$ cat src/rtl/fft_pkg.sv
// Shared FFT types and sizes: frame geometry, collector states and the complex-bin record.
package fft_pkg;

    localparam int N_PTS = 32;
    localparam int RES_W = 17;
    localparam int IDX_W = 5;

    typedef enum logic [1:0] {
        IDLE,
        COLLECT,
        DRAIN,
        DROP
    } fft_state_e;

    typedef struct packed {
        logic [RES_W-1:0] re;
        logic [RES_W-1:0] im;
    } fft_bin_t;

endpackage

$ cat src/rtl/fft_result_collector_if.sv
// Valid/ready bin stream leaving the FFT result collector.
interface fft_result_collector_if
    import fft_pkg::*;
#(
    parameter int W  = RES_W,
    parameter int IW = IDX_W
);

    logic          out_valid;
    logic          out_ready;
    logic [W-1:0]  out_re;
    logic [W-1:0]  out_im;
    logic [IW-1:0] out_idx;
    logic          out_last;

    modport master (
        output out_valid, out_re, out_im, out_idx, out_last,
        input  out_ready
    );

    modport slave (
        input  out_valid, out_re, out_im, out_idx, out_last,
        output out_ready
    );

endinterface

$ cat src/rtl/fft_bin_buf.sv
// Frame store: separate real and imaginary arrays sharing one write address,
// each with a combinational read port.
module fft_bin_buf
    import fft_pkg::*;
#(
    parameter int N  = N_PTS,
    parameter int W  = RES_W,
    parameter int IW = IDX_W
) (
    input  logic          clk,
    input  logic          re_we,
    input  logic          im_we,
    input  logic [IW-1:0] waddr,
    input  logic [W-1:0]  wdata,
    input  logic [IW-1:0] raddr,
    output logic [W-1:0]  re_rdata,
    output logic [W-1:0]  im_rdata
);

    logic [W-1:0] re_mem [N];
    logic [W-1:0] im_mem [N];

    // NOTE: the arrays have no reset; every location is written before it is read, so they can map onto RAM.
    always_ff @(posedge clk) begin
        if (re_we) re_mem[waddr] <= wdata;
        if (im_we) im_mem[waddr] <= wdata;
    end

    assign re_rdata = re_mem[raddr];
    assign im_rdata = im_mem[raddr];

endmodule

$ cat src/rtl/fft_result_collector.sv
// Buffers the serial FFT result stream (32 real then 32 imaginary words per frame)
// and replays it as complex bins in order on a valid/ready interface.
module fft_result_collector
    import fft_pkg::*;
#(
    parameter int N  = N_PTS,
    parameter int W  = RES_W,
    parameter int IW = IDX_W
) (
    input  logic                   clk,
    input  logic                   rst,
    input  logic                   finish_i,
    input  logic [W-1:0]           answer_i,
    fft_result_collector_if.master bus,
    output logic                   frame_done,
    output logic                   overflow,
    input  logic                   ovf_clr
);

    localparam int CW = IW + 1;

    fft_state_e    state, state_nxt;
    logic [CW-1:0] wcnt;
    logic [CW-1:0] rcnt;
    logic          held;

    logic          out_valid_q;
    logic          out_last_q;
    logic [W-1:0]  out_re_q;
    logic [W-1:0]  out_im_q;
    logic [IW-1:0] out_idx_q;

    logic [W-1:0]  re_rdata;
    logic [W-1:0]  im_rdata;
    logic          word_last, fire_last, drop_start, wr_en, avail, load;

    assign word_last  = finish_i && (wcnt == CW'(2 * N - 1));
    assign fire_last  = out_valid_q && bus.out_ready && out_last_q;
    assign drop_start = finish_i && (wcnt == '0) && held && !fire_last;
    assign wr_en      = finish_i && !drop_start && (state != DROP);

    // rcnt counts bins loaded into the output register; a frame still arriving
    // only exposes bins whose imaginary word has already been stored.
    assign avail = held ? !rcnt[IW]
                        : (state == COLLECT) && wcnt[IW] && ({1'b0, wcnt[IW-1:0]} > rcnt);
    assign load  = (!out_valid_q || bus.out_ready) && avail;

    fft_bin_buf #(.N(N), .W(W), .IW(IW)) u_buf (
        .clk      (clk),
        .re_we    (wr_en && !wcnt[IW]),
        .im_we    (wr_en && wcnt[IW]),
        .waddr    (wcnt[IW-1:0]),
        .wdata    (answer_i),
        .raddr    (rcnt[IW-1:0]),
        .re_rdata (re_rdata),
        .im_rdata (im_rdata)
    );

    always_comb begin
        // NOTE: default first so every path assigns state_nxt and no latch is inferred.
        state_nxt = state;
        unique case (state)
            IDLE:    if (finish_i) state_nxt = COLLECT;
            // Bin N-1 cannot leave before its own word, so a completed frame always has bins pending.
            COLLECT: if (word_last) state_nxt = DRAIN;
            DRAIN: begin
                if (fire_last)     state_nxt = finish_i ? COLLECT : IDLE;
                else if (finish_i) state_nxt = DROP;
            end
            DROP:    if (word_last) state_nxt = (held && !fire_last) ? DRAIN : IDLE;
            default: state_nxt = IDLE;
        endcase
    end

    // NOTE: all state updates use <= so every flop samples pre-edge values.
    always_ff @(posedge clk or posedge rst) begin
        if (rst) begin
            state       <= IDLE;
            wcnt        <= '0;
            rcnt        <= '0;
            held        <= 1'b0;
            out_valid_q <= 1'b0;
            out_last_q  <= 1'b0;
            out_re_q    <= '0;
            out_im_q    <= '0;
            out_idx_q   <= '0;
            frame_done  <= 1'b0;
            overflow    <= 1'b0;
        end else begin
            state      <= state_nxt;
            frame_done <= fire_last;

            if (finish_i) wcnt <= wcnt + CW'(1);

            if (fire_last)                         held <= 1'b0;
            else if (state == COLLECT && word_last) held <= 1'b1;

            if (fire_last) rcnt <= '0;
            else if (load) rcnt <= rcnt + CW'(1);

            if (load) begin
                out_valid_q <= 1'b1;
                out_re_q    <= re_rdata;
                out_im_q    <= im_rdata;
                out_idx_q   <= rcnt[IW-1:0];
                out_last_q  <= (rcnt[IW-1:0] == IW'(N - 1));
            end else if (bus.out_ready) begin
                out_valid_q <= 1'b0;
            end

            if (drop_start)   overflow <= 1'b1;
            else if (ovf_clr) overflow <= 1'b0;
        end
    end

    assign bus.out_valid = out_valid_q;
    assign bus.out_re    = out_re_q;
    assign bus.out_im    = out_im_q;
    assign bus.out_idx   = out_idx_q;
    assign bus.out_last  = out_last_q;

endmodule

$ cat src/flat_wrapper.sv
// flat-port wrapper written by rule: the top's interface ports become plain ports
module fft_result_collector_flat import fft_pkg::*;
#(
    parameter int N  = N_PTS,
    parameter int W  = RES_W,
    parameter int IW = IDX_W
)
  (clk, rst, finish_i, answer_i, frame_done, overflow, ovf_clr, bus_out_valid, bus_out_re, bus_out_im, bus_out_idx, bus_out_last, bus_out_ready);
  fft_result_collector_if #(.W(W), .IW(IW)) bus_i ();
  input  logic clk;
  input  logic rst;
  input  logic finish_i;
  input  logic [W-1:0] answer_i;
  output logic frame_done;
  output logic overflow;
  input  logic ovf_clr;
  output wire logic [$bits(bus_i.out_valid)-1:0] bus_out_valid;
  output wire logic [$bits(bus_i.out_re)-1:0] bus_out_re;
  output wire logic [$bits(bus_i.out_im)-1:0] bus_out_im;
  output wire logic [$bits(bus_i.out_idx)-1:0] bus_out_idx;
  output wire logic [$bits(bus_i.out_last)-1:0] bus_out_last;
  input wire logic [$bits(bus_i.out_ready)-1:0] bus_out_ready;
  assign bus_out_valid = bus_i.out_valid;
  assign bus_out_re = bus_i.out_re;
  assign bus_out_im = bus_i.out_im;
  assign bus_out_idx = bus_i.out_idx;
  assign bus_out_last = bus_i.out_last;
  assign bus_i.out_ready = bus_out_ready;
  fft_result_collector #(.N(N), .W(W), .IW(IW)) u_core (.clk(clk), .rst(rst), .finish_i(finish_i), .answer_i(answer_i), .bus(bus_i), .frame_done(frame_done), .overflow(overflow), .ovf_clr(ovf_clr));
endmodule
$ cat config.mk
export PLATFORM = asap7
export DESIGN_NAME = fft_result_collector_flat
export DESIGN_NICKNAME = d
export VERILOG_FILES = /design/src/rtl/fft_pkg.sv /design/src/rtl/fft_result_collector_if.sv /design/src/rtl/fft_bin_buf.sv /design/src/rtl/fft_result_collector.sv /design/src/flat_wrapper.sv
export SDC_FILE = /design/constraint.sdc
export NUM_CORES = 1
export LEC_CHECK = 0
export ABC_AREA = 0
export BUFFER_PORTS_ARGS = -buffer_cell BUFx2_ASAP7_75t_R
export CAP_MARGIN = 20
export CORE_MARGIN = 1
export CORE_UTILIZATION = 55
export CORNER = TC
export CTS_BUF_LIST = BUFx8_ASAP7_75t_R
export DETAILED_ROUTE_END_ITERATION = 7
export GPL_TIMING_DRIVEN = 0
export PLACE_DENSITY = 0.79
export SETUP_SLACK_MARGIN = 20.0
export SYNTH_ARGS = -nofsm -noshare
export SYNTH_HDL_FRONTEND = slang
export SYNTH_SLANG_ARGS = --single-unit
$ cat constraint.sdc
# times in ps, capacitances in fF
create_clock -name clk -period 370 [get_ports clk]
set_input_delay 74 -clock clk [delete_from_list [all_inputs] [get_ports clk]]
set_output_delay 74 -clock clk [all_outputs]
set_load 5 [all_outputs]
---- Yosys cells after proc, flatten, opt, wreduce, memory -nomap -nowiden ----
Memory sizes are Yosys's and may differ from the RTL's. A register that Yosys moved wholly into a read port is not among the register bits.
Index checks and enable logic that the tools add are counted.
storage, ports and cells
  memories ................................ 2
  word-level logic and storage cells ...... 73
  register bits after elaboration ......... 24
  input bits .............................. 22
  output and inout port bits .............. 43
  memory bits (writable) .................. 1,088
memory list
  name                 depth  bits a word  read ports  clocked after memory_dff  write ports  line               RTL
  u_core.u_buf.im_mem  32     17           1           1                         1            fft_bin_buf.sv:21  logic [W-1:0] im_mem [N];
  u_core.u_buf.re_mem  32     17           1           1                         1            fft_bin_buf.sv:20  logic [W-1:0] re_mem [N];
cells by class
  equality and inequality tests ........... 10
  $lt $le $gt $ge ......................... 1
  reduce and logical (&&, ||, !) cells .... 28
  $add $sub $neg .......................... 2
  muxes and demuxes ....................... 21
operators with widths
  kind                 count
  $logic_and 1x1->1    15
  $add 6x1->6 const B  2
  $mux 1               12
  $mux 2               6
  $mux 6               2
  $pmux 2 s4           1
  $reduce_bool 2->1    4
  $eq 6x6->1 const B   1
  $gt 5x6->1           1
  $logic_not 6->1      1
  $eq 5x5->1 const B   1
  $logic_not 1->1      5
  $eq 2x2->1 const B   2
  $ne 2x1->1 const B   2
  $ne 2x2->1 const B   2
  $reduce_and 4->1     1
  $ne 3x2->1 const B   1
  $eq 2x1->1 const B   1
  $logic_not 2->1      1
  $logic_or 1x1->1     1

---- Logic depth before layout (Yosys ltp) ----
Gate-level depths: netlist (run 1).
  depth after elaboration ................. 10
  gate-level depth with buffers ........... 10

---- By module ----
From an unflattened synthesis (run 1), not the netlist that was laid out.
unflattened totals
  cell total of the unflattened synthesis .. 5,836
  area total of the unflattened synthesis .. 755.652 um2
modules (own cells, without submodules)
  module                cells each  times used  area an instance (um2)  sequential area each (um2)
  fft_bin_buf           5,554       1           713.399                 317.261
  fft_result_collector  282         1           42.253                  21.987

---- Worst setup path after synthesis (run 1) ----
No wires, ideal clock.
  kind .................................... register to register
  start point ............................. register u_core.wcnt[5]
  end point ............................... memory u_core.u_buf.re_mem[8][10] (netlist bit)
  data required time ...................... 352.0 ps
  arrival ................................. 314.6 ps
  buffers on the path ..................... 3
  slack ................................... 37.4 ps
  cell stages (with the launch flop) ...... 10
  setup time .............................. 18.0 ps
  clock period less this slack ............ 332.6 ps
  path through ............................ DFFASRHQNx1 > BUFx6f > NAND2x2 > OR4x2 > OAI21x1 > OR5x1 > BUFx6f > BUFx12f > NAND2x1 > OA21x2
on the way
  longest elaborated chain between the ends .. 10
  elaborated cells between the ends (all ways) .. 11
  those cells by class .................... 2 x mux; 9 x reduce/logical
RTL lines
  item                              line                        RTL
  start: declaration                fft_result_collector.sv:23  logic [CW-1:0] wcnt;
  start signal: assignment          fft_result_collector.sv:93  if (finish_i) wcnt <= wcnt + CW'(1);
  $logic_not 6->1                   fft_result_collector.sv:39  assign drop_start = finish_i && (wcnt == '0) && held && !fire_last;
  $logic_and 1x1->1 (3 in series)   fft_result_collector.sv:39
  $logic_not 1->1                   fft_result_collector.sv:40  assign wr_en = finish_i && !drop_start && (state != DROP);
  $logic_and 1x1->1 (2 in series)   fft_result_collector.sv:40
  $logic_and 1x1->1 (*)             fft_result_collector.sv:50  .re_we (wr_en && !wcnt[IW]),
  $mux 1 (*)                        fft_bin_buf.sv:25           if (re_we) re_mem[waddr] <= wdata;
  $mux 1 (implied by the code) (*)  fft_bin_buf.sv:25
  end: declaration                  fft_bin_buf.sv:20
Mark *: on every way between the ends. The rest lies on a longest branch, timed or not.

---- Worst setup path after layout (run 1) ----
  start point ............................. register u_core.rcnt[0]
  end point ............................... register u_core.out_re_q[13] (netlist: u_core.bus.out_re[13]) (read register of u_core.u_buf.re_mem)
on the way
  longest elaborated chain between the ends .. 4
RTL lines
  item                      line                        RTL
  start: declaration        fft_result_collector.sv:24  logic [CW-1:0] rcnt;
  start signal: assignment  fft_result_collector.sv:99  else if (load) rcnt <= rcnt + CW'(1);
  $gt 5x6->1                fft_result_collector.sv:45  : (state == COLLECT) && wcnt[IW] && ({1'b0, wcnt[IW-1:0]} > rcnt);
  $logic_and 1x1->1         fft_result_collector.sv:45
  $mux 1                    fft_result_collector.sv:44  assign avail = held ? !rcnt[IW]
  $logic_and 1x1->1         fft_result_collector.sv:46  assign load = (!out_valid_q || bus.out_ready) && avail;
  end: declaration          fft_result_collector.sv:29  logic [W-1:0] out_re_q;
Parallel ways exist; a longest one is shown, timed or not.
A chain may end at the register's enable or synchronous reset.

==> results.txt, run 1 <==
----------------------------------------------------
[Route]
  Final wirelength ... 31600 um
  M3 wire length ... 13100 um
  Detailed Routing Iterations Pass 1 ... 6
  Starting DRC count in detailed routing ... 2213
  Routed vias/inst ... 9.69
  Routed Antenna Nets ... 0
  Via total after detailed routing ... 65100
  Wire per inst ... 4.70 um
  DRC violation count after routing ... 0
  WL M2 ... 7800 um
  Amount of wire on M4 after detailed routing ... 7910 um

[Layout]
  Final core utilization ... 0.609
  Fill cell instance count of the final layout ... 6714
  Layout overhead on the synthesized area ... 9.85%
  Share of post-route cells with drive strength above 1 ... 0.285
  Storage cell area ... 339 um2
  Final layout net count ... 6295
  ANT cells ... 0
  Final standard cell area without fillers ... 839 um2
  Multi-input logic area ... 364 um2

[Job]
  Max Cap Viol ... 0

[Critical path]
  Category of the worst setup path capture point ... register
  Endpoint of the worst-slack reg-to-reg timing path ... u_core.bus.out_re[13]
  Reg-to-reg critical path startpoint ... u_core.rcnt[0]
  Cell chain of the critical path ... BUFx3 > INVx4 > BUFx4f > BUFx6f > AO21x1 > AO22x1 > NOR2x1 > AO21x1 > AO221x1
  Cell type of the slowest stage on the worst timing path ... DFFASRHQNx1
  Critical path start-end classification ... reg2reg
  Cell count of the worst reg-to-reg path ... 9
  Largest delay contributor family on the critical path ... compound AO/OA/AOI/OAI gates
  Startpoint kind of the worst setup timing path ... register
  Critical Path RT ... 463 ps
  Top fanout value on the critical path ... 10
  Worst Path Buf+Inv ... 4
  Max stage delay on crit path ... 70 ps
  Flop-to-flop setup slack ... -23 ps
  Arrival time of the worst setup path ... 486 ps
  Top cell by count, worst path ... AO21x1

[Synth]
  FF+latch count, synth ... 1146
  Synth area leaders ... DFFHQNx1 42%, AO21x1 12%, NOR2x1 10%
  Proportion of netlist area held by the largest area contributor ... 0.416
  Share of synthesized area occupied by flip-flops and latches ... 0.444
  Total number of yosys warnings ... 1
  Share of synthesized cell area in full adder, half adder and majority cells ... 0
  Simple-gate area share of the yosys netlist ... 0.223
  Cell area after synthesis ... 763 um2
  Top cell type by total area after synthesis ... DFFHQNx1
  Most frequently used cell type in the post-synthesis netlist ... DFFHQNx1
  Post-Synthesis Cells ... 5962
  Compound-gate portion of the synthesized area ... 0.250
  Combinational family with the most area after synthesis ... compound AO/OA/AOI/OAI gates
  Post-synthesis average cell area ... 0.128 um2
  Ranking of synthesized cells by instance count ... 1088 x DFFHQNx1, 1086 x AO21x1, 892 x NOR2x1
  Post-synthesis share of cell area spent on xor and xnor gates ... 0.00105
  Number of unique standard cell types used by synthesis ... 45
  Primary FF master, synth ... DFFHQNx1
  FFs w/ async S/R, synth ... 0.0506

[Floorplanning]
  X dimension of the die ... 39.3 um
  Die Span Y ... 39.3 um
  Number of rows created at floorplan ... 137
  I/O pin count ... 65
  Die outline area ... 1540 um2
  Initial cell density of the core ... 0.555
  Total core area ... 1380 um2

[STA]
  Final setup margin ... -23.1 ps
  Maximum clock rate ... 2.54 GHz
  Worst Tran Pin Value ... 144 ps
  Shortest clock period the worst path allows after layout ... 393 ps
  Number of setup violations in the final report ... 26
  Final Hold Viols ... 0
  Hold WS ... 10.2 ps
  Setup repair after global routing missed its margin ... true
  Worst max-slew margin expressed relative to the limit ... 0.550
  Portion of the clock cycle consumed by the worst path in the final layout ... 1.06
  Maximum clock skew at final layout ... 11.2 ps
  Max-slew violations ... 0

[GRT]
  Leftover overflow at the end of global routing ... 0
  Maximum number of pins on one net before global-route repair ... 24
  Global-route wire length before repair ... 40400 um
  Number of global-route vias before repair ... 51600
  Overall global routing resource usage ... 0.236

[Clock tree]
  TritonCTS clock tree ... built
  Clock-pin slew on the worst setup and hold paths ... 18 ps
  Total number of clock tree sinks ... 1146
  Depth of the CTS H-tree ... 4
  Clk Tree Root Cell ... BUFx8
  Number of buffers created by CTS ... 139
  Clk buf depth ... 3
  Insertion delay of the later-clocked pin in the worst-skew pair ... 119 ps

[Placed design]
  Final GP Congestion ... 0.764
  Placed cell areas ... 780 um2
  Quantity of I/O buffers inserted on ports ... 47
  Half-perimeter wire length after placement ... 21700 um

[Pwr]
  PD cells ... 21600 nW/um2
  Pleak ... 792 nW
  IR drop worst, VDD ... 11.4 mV

[Min path]
  Depth of the worst hold-timing path ... 4
  HP Start ... bus_out_ready
  Worst min-delay path endpoint ... u_core.bus.out_valid
  Path class of the lowest-slack min-delay path ... in2reg

[Outcome]
  Failing checks ... setup timing
  Status ... complete, but fails checks

----------------------------------------------------
==> worst register-to-register path: stages, from the launching register on <==
cell         delay [ps]
DFFASRHQNx1          70
BUFx3                33
INVx4                16
BUFx4f               34
BUFx6f               44
AO21x1               52
AO22x1               30
NOR2x1               28
AO21x1               35
AO221x1              29
==> layer usage <==
layer | share of wire | GRT usage | vias to the layer above
M6 | 0.014 | 0.00417 | 18
M1 | - | - | 20400
M2 | 0.25 | 0.461 | 33600
M4 | 0.25 | 0.193 | 1844
M5 | 0.072 | 0.103 | 326
M7 | 0.0019 | 0.00126 | -
M3 | 0.42 | 0.418 | 8933
==> stage by stage <==
stage	power, mW	TNS [ps]	setup slack [ps]	instances
floorplan	11.9	0	37.4	6019
global placement	13.9	-11123	-83.9	6409
detailed placement	14.0	-11726	-82.0	6411
CTS	17.1	-48.7	-5.14	6681
global route	18.1	-73.8	-8.89	6722
finish	18.1	-228	-23.1	6722
==> flip-flops by register name, indices dropped and copies added, names as in the netlist <==
name                  count
u_core.u_buf.im_mem     544
u_core.u_buf.re_mem     544
u_core.bus.out_im        17
u_core.bus.out_re        17
u_core.rcnt               6
u_core.wcnt               6
u_core.bus.out_idx        5
u_core.state              2
u_core.bus.out_last       1
u_core.bus.out_valid      1
u_core.frame_done         1
u_core.held               1
u_core.overflow           1
==> repair_timing <==
| action | in CTS | in global routing |
|---|---|---|
| pin swaps | 10 | 31 |
| hold endpoints to repair | 20 | 0 |
| resized for setup | 268 | 301 |
| gates cloned | 0 | 6 |
| hold buffers | 7 | 0 |
| endpoints found under the setup margin | 662 | 321 |
| setup buffers | 16 | 35 |
==> worst max path at each step <==
stage	start	to	cells after the start
after CTS	u_core.rcnt[0]	u_core.bus.out_im[14]	8
after floorplan	u_core.wcnt[5]	u_core.u_buf.re_mem[8][10]	9
after detailed placement	u_core.rcnt[2]	u_core.bus.out_im[8]	9
after global placement	u_core.rcnt[2]	u_core.bus.out_im[8]	9
after global routing	u_core.rcnt[1]	u_core.bus.out_re[6]	8
final	u_core.rcnt[0]	u_core.bus.out_re[13]	9
==> cells by family (layout without fill, tap and decap cells) <==
logic type      after synthesis  in the layout
flops                      1146           1146
xor+xnor                      5              5
buf+inv                     988           1348
other cells                   1             58
simple gates               1932           1932
compound gates             1890           1890
==> report_power, final <==
group          switching (mW)  total [mW]  leakage, nW  internal (mW)
clock                    1.41        3.00         43.5           1.59
combinational            4.65        8.41          503           3.77
sequential              0.844        6.68          245           5.83
total                    6.90        18.1          792           11.2
==> cell type report <==
type	instances	area share
multi-input cells	3827	0.434
inverters	433	0.0228
repair buffers	113	0.0125
plain buffers	555	0.0701
flip-flops and latches	1146	0.405
well taps	343	0.0119
tie cells	58	0.00303
clock buffers	169	0.0353
clock inverters	78	0.00537
==> layout by cell type, fill, tap and decap left out, types with 19 or more instances in the layout <==
master       instances
BUFx6f              79
TIEHIx1             58
OA211x2            384
BUFx2              355
AO21x2              28
AND2x2             216
NAND2x1            570
BUFx8              169
OA21x2             226
DFFHQNx1          1088
OR4x1               24
AND3x1              60
BUFx3              126
BUFx4f              50
INVx1              488
OR3x1              106
DFFASRHQNx1         58
AO21x1            1084
BUFx12f             54
OA33x2              22
NOR2x1             888
AOI221x1            19
AOI22x1             24
Power figures use the tool's default switching activity.
==> run 2: changes to the inputs <==
--- a/config.mk
+++ b/config.mk
@@ -6,13 +6,13 @@
 export NUM_CORES = 1
 export LEC_CHECK = 0
 export ABC_AREA = 0
-export BUFFER_PORTS_ARGS = -buffer_cell BUFx2_ASAP7_75t_R
 export CAP_MARGIN = 20
 export CORE_MARGIN = 1
 export CORE_UTILIZATION = 55
 export CORNER = TC
 export CTS_BUF_LIST = BUFx8_ASAP7_75t_R
 export DETAILED_ROUTE_END_ITERATION = 7
+export DONT_BUFFER_PORTS = 1
 export GPL_TIMING_DRIVEN = 0
 export PLACE_DENSITY = 0.79
 export SETUP_SLACK_MARGIN = 20.0
==> run 2 against run 1 <==
The run still ends with setup timing unresolved. Via count is essentially flat. Worst setup slack worse by 3.8 ps. Highest routed layer unchanged. Critical endpoint is now u_core.bus.out_im[6]. Core utilization up 0.13 points. First-iteration DRC count fell by 5.2%. Flip-flop and latch count did not move. Combinational power is 0.5% higher.
==> results.txt, run 2 (synthesis gave the netlist of run 1 again) <==
----------------------------------------------------
[Clock tree]
  Clk Tree Root Cell ... BUFx8
  TritonCTS clock tree ... built
  Insertion delay of the later-clocked pin in the worst-skew pair ... 112 ps (-7 ps)
  Clk buf depth ... 3 (unchanged)
  Clock-pin slew on the worst setup and hold paths ... 16 ps (about the same)
  Total number of clock tree sinks ... 1146 (unchanged)
  Number of buffers created by CTS ... 138 (-0.72%)
  Depth of the CTS H-tree ... 4 (unchanged)

[Layout]
  Commonest non-fill, non-tap cells in the layout ... 1088 x DFFHQNx1, 1084 x AO21x1, 887 x NOR2x1
  Most common library cell in the layout ignoring fill and taps ... DFFHQNx1
  Storage cell area ... 339 um2 (unchanged)
  Layout overhead on the synthesized area ... 10.1%
  Share of post-route cells with drive strength above 1 ... 0.288 (+0.00292)
  Largest registers ranked by flip-flop count ... u_core.u_buf.im_mem x544, u_core.u_buf.re_mem x544
  ANT cells ... 0 (unchanged)
  Multi-input logic area ... 366 um2 (+0.43%)
  Final layout net count ... 6273 (-0.35%)
  Fill cell instance count of the final layout ... 6681 (-0.49%)

[Floorplanning]
  Total core area ... 1380 um2 (unchanged)
  Initial cell density of the core ... 0.555 (unchanged)
  Number of rows created at floorplan ... 137 (unchanged)
  Die outline area ... 1540 um2 (unchanged)
  Die Span Y ... 39.3 um (unchanged)
  I/O pin count ... 65 (unchanged)
  X dimension of the die ... 39.3 um (unchanged)

[Outcome]
  Failing checks ... setup timing
  Status ... complete, but fails checks

[GRT]
  Global-route wire length before repair ... 40500 um (+0.26%)
  Maximum number of pins on one net before global-route repair ... 25 (+4.2%)
  Overall global routing resource usage ... 0.236 (+0.000391)
  Number of global-route vias before repair ... 51300 (-0.67%)
  Leftover overflow at the end of global routing ... 0 (unchanged)

[Pwr]
  IR drop worst, VDD ... 10.5 mV (-8.1%)
  Pleak ... 803 nW (+1.4%)
  Sw Ratio ... 0.382 (about the same)
  Cell-internal power ... 11.2 mW (about the same)
  Switching power summed over all nets ... 6.91 mW (about the same)
  Reg power frac ... 0.369 (about the same)
  PD cells ... 21500 nW/um2 (-0.21%)
  Part of the total power dissipated in the clock network ... 0.164 (-0.002)
  Power consumption ... 18.1 mW (about the same)
  Combinational fraction of design power ... 0.467 (+0.002)

[STA]
  Maximum clock rate ... 2.52 GHz (-0.96%)
  Max-slew violations ... 0 (unchanged)
  Portion of the clock cycle consumed by the worst path in the final layout ... 1.07 (+0.0103)
  Setup repair after global routing missed its margin ... true
  Shortest clock period the worst path allows after layout ... 397 ps (+3.83 ps)
  Worst Tran Pin Value ... 141 ps (-2.93 ps)
  Final setup margin ... -27.0 ps (-3.83 ps)
  Worst max-slew margin expressed relative to the limit ... 0.559 (+0.00915)
  Final Hold Viols ... 0 (unchanged)
  Number of setup violations in the final report ... 55 (+110%)
  Maximum clock skew at final layout ... 9.73 ps (-1.44 ps)

[Critical path]
  Top fanout value on the critical path ... 10 (unchanged)
  Arrival time of the worst setup path ... 502 ps (+16 ps)
  Critical path start-end classification ... reg2reg
  Critical Path RT ... 475 ps (+13 ps)
  Cell count of the worst reg-to-reg path ... 8 (-1)
  Category of the worst setup path capture point ... register
  Startpoint kind of the worst setup timing path ... register

[Route]
  Final wirelength ... 31800 um (+0.53%)
  Wire per inst ... 4.75 um (+1.1%)
  Detailed Routing Iterations Pass 1 ... 8 (+2)
  Routed Antenna Nets ... 0 (unchanged)
  Starting DRC count in detailed routing ... 2098 (-5.2%)
  Amount of wire on M4 after detailed routing ... 7870 um (-0.56%)
  Routed vias/inst ... 9.74 (+0.53%)
  M3 wire length ... 13300 um (+1.6%)
  WL M2 ... 7760 um (-0.49%)
  DRC violation count after routing ... 0 (unchanged)
  Via total after detailed routing ... 65100 (-0.018%)

[Placed design]
  Quantity of I/O buffers inserted on ports ... 0 (-100%)
  Final GP Congestion ... 0.770 (+0.80%)
  Setup WS pre-CTS ... -84.1 ps (-2.03 ps)
  Half-perimeter wire length after placement ... 21600 um (-0.16%)

[Min path]
  Path class of the lowest-slack min-delay path ... in2reg
  Depth of the worst hold-timing path ... 4 (unchanged)

[Job]
  Max Cap Viol ... 0 (unchanged)

----------------------------------------------------
## run 2: cell types whose count changed in the layout (fill, tap and decap cells not counted), moves of 9 or more
| cell | before | now |
|---|---|---|
| NAND2x1 | 570 | 546 |
| BUFx6f | 79 | 88 |
| INVx1 | 488 | 471 |
| BUFx12f | 54 | 67 |
| NAND2x2 | 5 | 29 |
| BUFx2 | 355 | 309 |
## run 2: metrics by stage
| step | setup TNS [ps] | std cells | hold WS (ps) | util | cell area (um2) |
|---|---|---|---|---|---|
| 6_report | -702 | 6685 | 11.7 | 0.611 | 840 |
| 5_1_grt | -181 | 6685 | 9.23 | 0.611 | 840 |
| 4_1_cts | -56.0 | 6618 | 5.97 | 0.595 | 819 |
| 3_5_place_dp | -9157 | 6364 | 57.2 | 0.564 | 776 |
| 3_3_place_gp | -8414 | 6362 | 56.9 | 0.564 | 776 |
| 2_1_floorplan | 0 | 6019 | 54.7 | - | 766 |
## run 2: path summary, 6_finish.rpt
kind | start | slack, ps | end
min in group asynchronous | rst | 20 | u_core.bus.out_im[3]
setup / recovery | u_core.rcnt[1] | -27 | u_core.bus.out_im[6]
setup reg to reg | u_core.rcnt[1] | -27 | u_core.bus.out_im[6]
hold reg to reg | u_core.rcnt[5] | 63 | u_core.rcnt[5]
max in group asynchronous | rst | 275 | u_core.bus.out_re[4]
hold / removal | bus_out_ready | 12 | u_core.bus.out_valid
## run 2: worst max-delay path: stages, from the launching register on
cell         delay, ps
DFFASRHQNx1         77
BUFx2               38
BUFx3               23
OA222x2             34
NAND2x1             13
AO221x2             54
BUFx6f              35
OR4x1               57
OA211x2             47
## run 2: layer usage
layer / global-route usage / vias to the layer above / share of wire
M7: 0.000433 / - / 0.0013
M6: 0.00393 / 29 / 0.013
M5: 0.104 / 372 / 0.074
M4: 0.191 / 1882 / 0.25
M3: 0.424 / 8838 / 0.42
M2: 0.457 / 33600 / 0.24
M1: - / 20400 / -
## run 2: cell type report
type                       count  share of cell area
sequential                  1146               0.404
inverter                     433              0.0227
clock inverter                62             0.00378
multi-input combinational   3828               0.435
tie                           58             0.00302
buffer                       555              0.0723
tap                          343              0.0119
timing repair buffer          91              0.0121
clock buffer                 169              0.0352
## run 2: power groups by stage
stage	clock network (mW)	logic, mW	registers, mW
after CTS	2.89	7.43	6.66
final	2.96	8.45	6.68
after detailed placement	0	7.14	6.77
after global placement	0	7.10	6.76
after floorplan	0	5.24	6.68
after global routing	3.01	8.32	6.73
## run 2: timing repair
| item | in CTS | in global routing |
|---|---|---|
| hold buffers | 12 | 0 |
| gates resized for setup | 305 | 346 |
| setup endpoints to repair | 659 | 687 |
| hold endpoints to repair | 23 | 0 |
| pin swaps | 18 | 54 |
| setup buffers | 11 | 52 |
| gates cloned | 0 | 15 |
==> run 3: changes to the inputs <==
==> constraint.sdc (replaced) <==
# times in ps, capacitances in fF
create_clock -name clk -period 410 [get_ports clk]
set_input_delay 82 -clock clk [delete_from_list [all_inputs] [get_ports clk]]
set_output_delay 82 -clock clk [all_outputs]
set_load 5 [all_outputs]
==> run 3 against run 2 <==
The run still ends with setup timing unresolved. Fmax fell by 5.1%. Critical endpoint is now u_core.bus.out_im[8]. Non-clock buffer count fell by 71. Cell count fell by 1.1%. Largest power group unchanged. Power fell by 13%. Register-to-register slack improved by 19 ps. Clock skew fell by 1.4 ps.
==> results.txt, run 3 (synthesis gave the netlist of run 1 again) <==
----------------------------------------------------
[STA]
  Shortest clock period the worst path allows after layout ... 418 ps (+21.4 ps)
  Final setup margin ... -8.37 ps (+18.6 ps)
  Hold WS ... 7.91 ps (-3.77 ps)
  Worst max-slew margin expressed relative to the limit ... 0.572 (+0.0125)
  Maximum clock skew at final layout ... 8.35 ps (-1.38 ps)
  Max-slew violations ... 0 (unchanged)
  Portion of the clock cycle consumed by the worst path in the final layout ... 1.02 (-0.0524)
  Worst Tran Pin Value ... 137 ps (-3.99 ps)
  Sum of negative setup slack ... -10.3 ps (+692 ps)
  Setup repair after global routing missed its margin ... true
  Number of setup violations in the final report ... 2 (-96%)
  Maximum clock rate ... 2.39 GHz (-5.1%)
  Final Hold Viols ... 0 (unchanged)

[Outcome]
  Status ... complete, but fails checks
  Failing checks ... setup timing

[Floorplanning]
  I/O pin count ... 65 (unchanged)
  Initial cell density of the core ... 0.555 (unchanged)
  X dimension of the die ... 39.3 um (unchanged)
  Number of rows created at floorplan ... 137 (unchanged)
  Die Span Y ... 39.3 um (unchanged)
  Die outline area ... 1540 um2 (unchanged)
  Total core area ... 1380 um2 (unchanged)

[Job]
  Max Cap Viol ... 0 (unchanged)

[Layout]
  ANT cells ... 0 (unchanged)
  Final standard cell area without fillers ... 814 um2 (-3.1%)
  Storage cell area ... 339 um2 (unchanged)
  Commonest non-fill, non-tap cells in the layout ... 1088 x DFFHQNx1, 1086 x AO21x1, 890 x NOR2x1
  Largest registers ranked by flip-flop count ... u_core.u_buf.im_mem x544, u_core.u_buf.re_mem x544
  Most common library cell in the layout ignoring fill and taps ... DFFHQNx1
  Fill cell instance count of the final layout ... 6969 (+4.3%)
  Final non-filler cell total ... 6613 (-1.1%)
  Layout overhead on the synthesized area ... 6.67%
  Final core utilization ... 0.592 (-0.0189)
  Final layout net count ... 6201 (-1.1%)
  Share of post-route cells with drive strength above 1 ... 0.272 (-0.0157)
  Multi-input logic area ... 363 um2 (-0.81%)

[Route]
  Final wirelength ... 31300 um (-1.3%)
  Amount of wire on M4 after detailed routing ... 7770 um (-1.3%)
  Top sig layer ... M7
  Via total after detailed routing ... 63700 (-2.1%)
  DRC violation count after routing ... 0 (unchanged)
  Detailed Routing Iterations Pass 1 ... 5 (-3)
  Starting DRC count in detailed routing ... 1953 (-6.9%)
  Routed Antenna Nets ... 0 (unchanged)
  WL M2 ... 7770 um (+0.14%)
  M3 wire length ... 13000 um (-2.6%)
  Wire per inst ... 4.74 um (-0.25%)
  Routed vias/inst ... 9.64 (-1.0%)

[Clock tree]
  Insertion delay of the later-clocked pin in the worst-skew pair ... 114 ps (+2 ps)
  TritonCTS clock tree ... built
  Depth of the CTS H-tree ... 4 (unchanged)
  Clock-pin slew on the worst setup and hold paths ... 16 ps (about the same)
  Total number of clock tree sinks ... 1146 (unchanged)
  Clk Tree Root Cell ... BUFx8
  Clk buf depth ... 3 (unchanged)
  Number of buffers created by CTS ... 138 (unchanged)

[GRT]
  Leftover overflow at the end of global routing ... 0 (unchanged)
  Maximum number of pins on one net before global-route repair ... 25 (unchanged)
  Number of global-route vias before repair ... 51200 (-0.20%)
  Global-route wire length before repair ... 40400 um (-0.11%)
  Overall global routing resource usage ... 0.236 (-0.000242)

[Placed design]
  Placed cell areas ... 776 um2 (unchanged)
  Post-placement cell count ... 6364 (unchanged)
  Half-perimeter wire length after placement ... 21600 um (unchanged)
  Setup WS pre-CTS ... -44.1 ps (+40.0 ps)
  Quantity of I/O buffers inserted on ports ... 0 (unchanged)
  Final GP Congestion ... 0.770 (unchanged)

[Min path]
  HP Start ... finish_i
  Path class of the lowest-slack min-delay path ... in2reg

[Pwr]
  Switching power summed over all nets ... 6.07 mW (-12%)
  Combinational fraction of design power ... 0.445 (-0.022)
  Pleak ... 752 nW (-6.3%)
  Power consumption ... 15.7 mW (-13%)
  Sw Ratio ... 0.387 (+0.00569)
  Part of the total power dissipated in the clock network ... 0.171 (+0.007)
  PD cells ... 19200 nW/um2 (-11%)
  Cell-internal power ... 9.60 mW (-14%)
  IR drop worst, VDD ... 10.1 mV (-3.7%)
  Reg power frac ... 0.384 (+0.015)

[Critical path]
  Flop-to-flop setup slack ... -8 ps (+19 ps)
  Top fanout value on the critical path ... 10 (unchanged)
  Critical path origin ... u_core.rcnt[1]
  Largest delay contributor family on the critical path ... compound AO/OA/AOI/OAI gates
  Cell type of the slowest stage on the worst timing path ... DFFASRHQNx1
  Critical Path RT ... 514 ps (+38 ps)
  Cell chain of the critical path ... INVx1 > BUFx2 > BUFx2 > OA211x2 > OR3x1 > AO32x1 > OA221x2 > AO21x1
  Critical path start-end classification ... reg2reg
  Category of the worst setup path capture point ... register
  Top cell by count, worst path ... BUFx2
  Arrival time of the worst setup path ... 522 ps (+20 ps)
  Reg-to-reg critical path startpoint ... u_core.rcnt[1]
  Worst Path Buf+Inv ... 3 (unchanged)
  Startpoint kind of the worst setup timing path ... register
  Max stage delay on crit path ... 66 ps (-12 ps)

----------------------------------------------------
==> run 3: changes by cell type in the layout (fill, tap and decap cells not counted), sizes merged <==
cell	delta
AND2	-1
BUF	-71
==> run 3: final timing paths <==
path | to | depth (start not counted)
min in group asynchronous | u_core.bus.out_im[3] | 4
min reg2reg | u_core.rcnt[5] | 1
max in group asynchronous | u_core.bus.out_re[4] | 5
max reg2reg | u_core.bus.out_im[8] | 8
min | u_core.wcnt[0] | 2
max | u_core.bus.out_im[8] | 8
==> run 3: power groups by stage <==
stage	sequential, mW	combinational, mW	clock, mW
CTS	6.01	6.56	2.60
global route	6.06	6.88	2.71
finish	6.02	6.97	2.67
floorplan	6.03	4.73	0
global placement	6.10	6.41	0
detailed placement	6.11	6.45	0
==> run 3: final cells by class <==
type	instances	area share
tie cells	58	0.00312
clock buffers	169	0.0363
well taps	343	0.0123
flip-flops and latches	1146	0.417
repair buffers	20	0.00278
clock inverters	62	0.00390
inverters	433	0.0234
multi-input cells	3827	0.446
plain buffers	555	0.0560
==> run 3: layer usage <==
metal / global-route usage / up-vias
M1: - / 20200
M2: 0.457 / 33100
M3: 0.423 / 8438
M4: 0.192 / 1685
M5: 0.104 / 279
M6: 0.00140 / 22
M7: 0.000613 / -
==> run 3: timing repair <==
item | CTS | global route
hold buffers | 9 | 0
gates resized for setup | 96 | 68
endpoints found under the hold margin | 23 | 0
setup buffers | 9 | 0
endpoints found under the setup margin | 227 | 104
pin swaps | 3 | 3
